<file path="src/rtl/stack_pointer_ctrl14b.sv">
// stack_pointer_ctrl14b: 14-bit downward-growing data-stack pointer with push/pop/load and multi-word alloc/free
// Ports: clk, reset (sync, active-high); push/pop/load/load_val single-cycle IDLE ops;
//        alloc_req/alloc_dir/alloc_cnt start a multi-step adjust, alloc_busy/alloc_done handshake;
//        sp (registered), empty/full (from sp), fault (sticky bound violation).
// Optional: define SPC_BOUNDS_CHECK_EN to suppress out-of-range steps and raise fault; otherwise sp wraps.

module subone14b (
   input  logic [13:0] a,
   output logic [13:0] y
);
   assign y = a - 14'd1;
endmodule

module stack_pointer_ctrl14b #(
   parameter int               WIDTH    = 14,
   parameter logic [WIDTH-1:0] SP_TOP   = 14'h3FFF,
   parameter logic [WIDTH-1:0] SP_LIMIT = 14'h3C00
) (
   input  logic             clk,
   input  logic             reset,
   input  logic             push,
   input  logic             pop,
   input  logic             load,
   input  logic [WIDTH-1:0] load_val,
   input  logic             alloc_req,
   input  logic             alloc_dir,
   input  logic [7:0]       alloc_cnt,
   output logic             alloc_busy,
   output logic             alloc_done,
   output logic [WIDTH-1:0] sp,
   output logic             empty,
   output logic             full,
   output logic             fault
);
   typedef enum logic [1:0] {IDLE, STEP, DONE} state_t;
   state_t           state;
   logic             dir;
   logic [7:0]       cnt;
   logic [WIDTH-1:0] sp_dn, sp_up;
   logic             dn_bad, up_bad;
   subone14b u_sub (.a(sp), .y(sp_dn));
   assign sp_up = sp + 1'b1;
   assign empty = sp == SP_TOP;
   assign full  = sp == SP_LIMIT;
`ifdef SPC_BOUNDS_CHECK_EN
   assign dn_bad = full;
   assign up_bad = empty;
`else
   assign dn_bad = 1'b0;
   assign up_bad = 1'b0;
`endif
   always_ff @(posedge clk) begin
      if (reset) begin
         sp         <= SP_TOP;
         state      <= IDLE;
         alloc_busy <= 1'b0;
         alloc_done <= 1'b0;
         fault      <= 1'b0;
         cnt        <= 8'd0;
         dir        <= 1'b0;
      end else begin
         alloc_done <= 1'b0;
         case (state)
            IDLE: begin
               if (load) begin
                  sp    <= load_val;
                  fault <= 1'b0;
               end else if (alloc_req) begin
                  dir        <= alloc_dir;
                  cnt        <= alloc_cnt;
                  state      <= (alloc_cnt == 8'd0) ? DONE : STEP;
                  alloc_busy <= alloc_cnt != 8'd0;
                  alloc_done <= alloc_cnt == 8'd0;
               end else if (push && !pop) begin
                  if (dn_bad) fault <= 1'b1;
                  else sp <= sp_dn;
               end else if (pop && !push) begin
                  if (up_bad) fault <= 1'b1;
                  else sp <= sp_up;
               end
            end
            STEP: begin
               // a blocked step ends the transfer early through DONE
               if (dir ? up_bad : dn_bad) begin
                  fault      <= 1'b1;
                  cnt        <= 8'd0;
                  state      <= DONE;
                  alloc_busy <= 1'b0;
                  alloc_done <= 1'b1;
               end else begin
                  sp  <= dir ? sp_up : sp_dn;
                  cnt <= cnt - 8'd1;
                  if (cnt == 8'd1) begin
                     state      <= DONE;
                     alloc_busy <= 1'b0;
                     alloc_done <= 1'b1;
                  end
               end
            end
            default: state <= IDLE;
         endcase
      end
   end
endmodule

</file>
<file path="config.mk">
export PLATFORM = ihp-sg13g2
export DESIGN_NAME = stack_pointer_ctrl14b
export DESIGN_NICKNAME = d
export VERILOG_FILES = /design/src/rtl/stack_pointer_ctrl14b.sv
export SDC_FILE = /design/constraint.sdc
export NUM_CORES = 1
export LEC_CHECK = 0
export BUFFER_PORTS_ARGS = -buffer_cell sg13g2_buf_2
export CAP_MARGIN = 15
export CORE_MARGIN = 30
export CORE_UTILIZATION = 29
export CTS_CLUSTER_SIZE = 8
export DETAILED_ROUTE_END_ITERATION = 7
export PLACE_DENSITY_LB_ADDON = 0.12
export SKIP_LAST_GASP = 1
export SYNTH_ARGS = -nofsm -noshare
export SYNTH_HDL_FRONTEND = slang
export SYNTH_SLANG_ARGS = --single-unit
</file>
<file path="constraint.sdc">
create_clock -name clk -period 1.3 [get_ports clk]
set_input_delay 0.065 -clock clk [delete_from_list [all_inputs] [get_ports clk]]
set_output_delay 0.065 -clock clk [all_outputs]
set_load 0.02 [all_outputs]
</file>
* Word level (Yosys, flattened, before mapping) *
Index checks and enable logic that the tools add are counted.

storage, ports and cells
  flip-flop bits (word level) = 28
  latch bits = 0
  memory bits (writable) = 0
  memory bits (read-only) = 0
  output and inout bits = 19
  logic and storage cells = 57
  memories kept = 0

cells by class
  add/sub/neg operators = 3
  multipliers = 0
  div/mod/pow operators = 0
  $lt $le $gt $ge = 0
  equality and inequality tests = 9
  shifts and indexed selects = 0
  multiplexer cells = 23
  bitwise logic cells = 1
  reduce and logical (&&, ||, !) cells = 14

operators by type and width
  cell                                                                  count
  14-bit two-way mux                                                    5
  14-bit == test, second input constant                                 2
  14-bit case mux with 2 select lines                                   1
  8-bit two-way mux                                                     2
  8-bit case mux with 2 select lines                                    1
  14-bit by 1-bit adder with 14-bit output, second input constant       1
  14-bit by 1-bit subtractor with 14-bit output, second input constant  1
  3-bit AND reduction                                                   4
  8-bit by 1-bit == test with 1-bit output, second input constant       1
  8-bit logical NOT                                                     1
  2-bit two-way mux                                                     4
  8-bit nonzero test                                                    1
  8-bit by 1-bit subtractor with 8-bit output, second input constant    1
  1-bit two-way mux                                                     7
  2-bit != test, second input constant                                  3
  4-bit != test, second input constant                                  1
  1-bit case mux with 2 select lines                                    2
  2-bit case mux with 2 select lines                                    1
  4-bit AND reduction                                                   1
  3-bit != test, second input constant                                  1
  2-bit by 1-bit == test with 1-bit output, second input constant       1
  1-bit logical AND                                                     2
  1-bit logical NOT                                                     2
  2-bit logical NOT                                                     1
  3 further kinds                                                       3

* Longest topological paths before layout *
  depth after elaboration = 7
  gate-level depth with buffers = 8
  mapped depth without buffers = 6

* Modules after synthesis *
Synthesis repeated with hierarchy kept, for this count alone.

second synthesis, totals
  cells, all modules = 333
  area total of the unflattened synthesis = 4307.2 µm²

modules (own cells, without submodules)
  module                 times used  cells an instance  area an instance (µm²)
  stack_pointer_ctrl14b  1           305                3984.2
  subone14b              1           28                 323.0

* Worst setup path before layout *
No wires, ideal clock.

  path type = register to register
  from = reg sp[1]
  to = reg sp[10]
  data arrival time = 1.206 ns
  required time = 1.175 ns
  setup slack = -0.031 ns
  cell stages (with the launch flop) = 7
  path buffers = 1
  period minus slack after synthesis = 1.331 ns
  path through = dfrbpq_1 > and3_1 > buf_8 > nand4_1 > mux2_1 > a221oi_1 > o21ai_1

between the ends
  word-level cells in the longest chain between the ends = 6

ends and longest elaborated chain
  element                                   RTL line  text
  start: declaration                        30        output logic [WIDTH-1:0] sp,
  start signal: assignment                  66        sp <= load_val;
  start signal: assignment                  76        else sp <= sp_dn;
  start signal: assignment                  79        else sp <= sp_up;
  14-bit by 1-bit adder with 14-bit output  42        assign sp_up = sp + 1'b1;
  14-bit two-way mux                        77        end else if (pop && !push) begin
  14-bit two-way mux                        74        end else if (push && !pop) begin
  14-bit two-way mux                        68        end else if (alloc_req) begin
  14-bit two-way mux                        65        if (load) begin
  14-bit case mux with 2 select lines *     63        case (state)

Mark *: on every way between the ends. The rest lies on a longest branch, timed or not. The select of a mux whose other input is x is not followed.
A chain may end at the register's enable or synchronous reset.

* Worst setup path in the final report *
  from = reg state[0]
  to = reg sp[8]

between the ends
  word-level cells in the longest chain between the ends = 3

ends and longest elaborated chain
  element                                                                               RTL line  text
  start: declaration                                                                    36        state_t state;
  start signal: assignment                                                              71        state <= (alloc_cnt == 8'd0) ? DONE : STEP;
  2-bit logical NOT / 2-bit by 1-bit == test with 1-bit output (equally long branches)  63
  4-bit != test (no line) (tied with other cells)                                       n/a
  3-bit AND reduction (no line)                                                         n/a

Parallel ways exist; a longest one is shown, timed or not.

==> impl_metrics.yaml <==
detailed_routing:
  viasPerCell: 5.85
  drt_iter0_drc: 134
  ant_nets: 0
  wl_per_cell_um: 26.0
  route.detailed.drc: 0
  num_vias: 2374
  wirelength_um: 10500
  first_pass_iters: 4
clocking:
  numCtsBuffers: 5
  clk_pin_slew_ps: 60
  cts_buffer_depth: 2
  clkSinkCount: 27
  hold_buffers: 0
  root_buffer: "buf_4"
  clock_latency_ps: 200
  htreeDepth: 2
  cts_tree: "built"
hold_path:
  hold_class: "in2reg"
  hold_start: "alloc_cnt[0]"
grt:
  first_global_vias: 2481
  grt_first_pass_wirelength_um: 15900
  grt.overflow.total: 0
  grt_max_degree: 9
  antenna_found_initial: 0
  track_usage_pct: 4.55
cells_and_area:
  fin_nets: 434
  diodes: 0
  multiInputGateArea_sq_um: 2290
  regArea_sq_um: 1330
  drive_above_1_share_pct: 18.2
  area_delta_synth_final_pct: 26.4
  nFillCells: 902
timing:
  rsz0062_at_grt: "yes"
  worstMarginPinSlew_ps: 265
  hold_viol_final: 0
  slew_headroom_pct: 89.4
  drv_fanout: 0
  period_needed_ps: 1240
  finClkSkew_ps: 9.38
  slew_violations: 0
  max_freq_ghz: 0.808
  setup_tns_ps: 0
  finalSetupViolations: 0
  post-route-period-util_pct: 95.2
outcome:
  outcome: "complete, no violations"
logic_synthesis:
  synth_seq_cells: 27
  avgSynthCellArea_sq_um: 13.2
  synth_cell_types: 33
  synth_top_area_share_pct: 34.7
  ys_warn_count: 1
  synth.most_common_cell: "o21ai_1"
  yosysTopAreaCell: "dfrbpq_1"
  yosysSeqAreaShare_pct: 34.7
  synthFlopType: "dfrbpq_1"
  synth_area_sq_um: 3820
  synthTopCellsByArea: "dfrbpq_1 35%, o21ai_1 11%, a21oi_1 8.8%"
  syn_inst: 289
  ys_top_cells_by_count: "45 x o21ai_1, 37 x a21oi_1, 30 x nor2_1"
pwr:
  ir_worst_vdd_mv: 3.90
  leakage_nw: 519
  power_density_nw_per_um2: 485
  power_mw: 2.34
floorplanning:
  rows: 30
  die_width_um: 175
  die-area_sq_um: 30500
  nWellTaps: 0
  die_y_um: 175
  io-pin-count: 48
  core_area_sq_um: 13000
  start_util_pct: 29.5
critical_path:
  required_ps: 1390
  critical_path_class: "reg2reg"
  r2r-start: "state[0]$_SDFFE_PP0P_"
  cp-start-kind: "flop"
  cp_max_fo: 7
  crit_path_end_kind: "flop"
  critPathArrivalTime_ps: 1330
  crit_path_start: "state[0]$_SDFFE_PP0P_"
place:
  place_congestion: 0.513
  dp_hpwl_um: 8600
  portBuffers: 46
job:
  cap_violations: 0
## critical path: stages, from the launching register on
cell and delay [ps]:
dfrbpq_1 280, nor2b_2 200, buf_1 110, nor3_2 50, buf_1 90, o21ai_1 110, o21ai_1 80, a221oi_1 140
o21ai_1 70
## worst paths after layout
kind	endpoint	slack (ps)	cells after the start
worst min-delay path	cnt[0]$_SDFFE_PP0P_	70	3
worst max-delay path	sp[8]$_SDFFE_PP1P_	60	8
worst min register to register	alloc_busy$_SDFFE_PP0P_	320	2
worst max register to register	sp[8]$_SDFFE_PP1P_	60	8
## power breakdown
| part | total (mW) | internal (mW) | switching (mW) |
|---|---|---|---|
| sequential | 1.28 | 1.21 | 0.0652 |
| combinational | 0.696 | 0.293 | 0.403 |
| clock | 0.368 | 0.163 | 0.205 |
## cells in the final DEF, fill, tap and decap left out, types with 6 or more instances in the layout
cell      instances
tiehi            27
buf_2            49
o21ai_1          45
inv_1            14
dfrbpq_1         22
buf_1            50
a21oi_1          37
nand2b_1          7
buf_4             6
nand2_1          16
nor2_1           28
nor3_1           11
a221oi_1         13
xnor2_1           8
and2_1           10
nand3_1           8
## final cells by class
cell class	count	share of cell area [%]
Sequential cell	27	27.6
Clock inverter	1	0.113
Inverter	14	1.62
Tie cell	28	4.21
Multi-Input combinational cell	230	47.4
Timing Repair Buffer	99	17.2
Clock buffer	7	1.81
## what timing repair did
| action | in CTS | in global routing |
|---|---|---|
| endpoints found under the setup margin | 1 | 12 |
| hold endpoints to repair | 0 | 0 |
| resized for setup | 0 | 14 |
| setup buffers | 2 | 4 |
| pin swaps | 1 | 1 |
## registers in the layout, indices dropped and copies added (netlist names)
signal and count:
cnt 8, dir 1, state 2, sp 14, alloc_busy 1, alloc_done 1
## cell families after synthesis
kind of cell / after synthesis / synth area share (%)
other: 2 / 0.380
DFF: 27 / 34.7
xor gates and xnor gates: 10 / 3.80
and+or+nand+nor: 117 / 28.0
AOI/OAI and AO/OA: 100 / 25.9
buffers and inverters: 30 / 5.80
muxes: 3 / 1.43
## through the flow
step	hold slack, ps	utilization (%)	cells	area (sq um)	setup WS [ps]
after floorplan	178	-	315	4010	0.578
after global placement	280	35.8	392	4640	47.2
after detailed placement	284	35.8	392	4640	33.8
after CTS	53.1	36.7	402	4750	1.44
after global routing	64.3	37.2	406	4820	-9.00
final	67.6	37.2	406	4820	61.8
## layer usage
layer	track usage, %	share of wire [%]	vias up	wire, um
Metal1	-	-	1263	-
Metal2	11.1	51	1059	5390
Metal3	7.48	46	52	4810
Metal4	0	3.3	0	346
Metal5	0	0	-	0
Note: power is estimated with default switching activity, not from simulation.
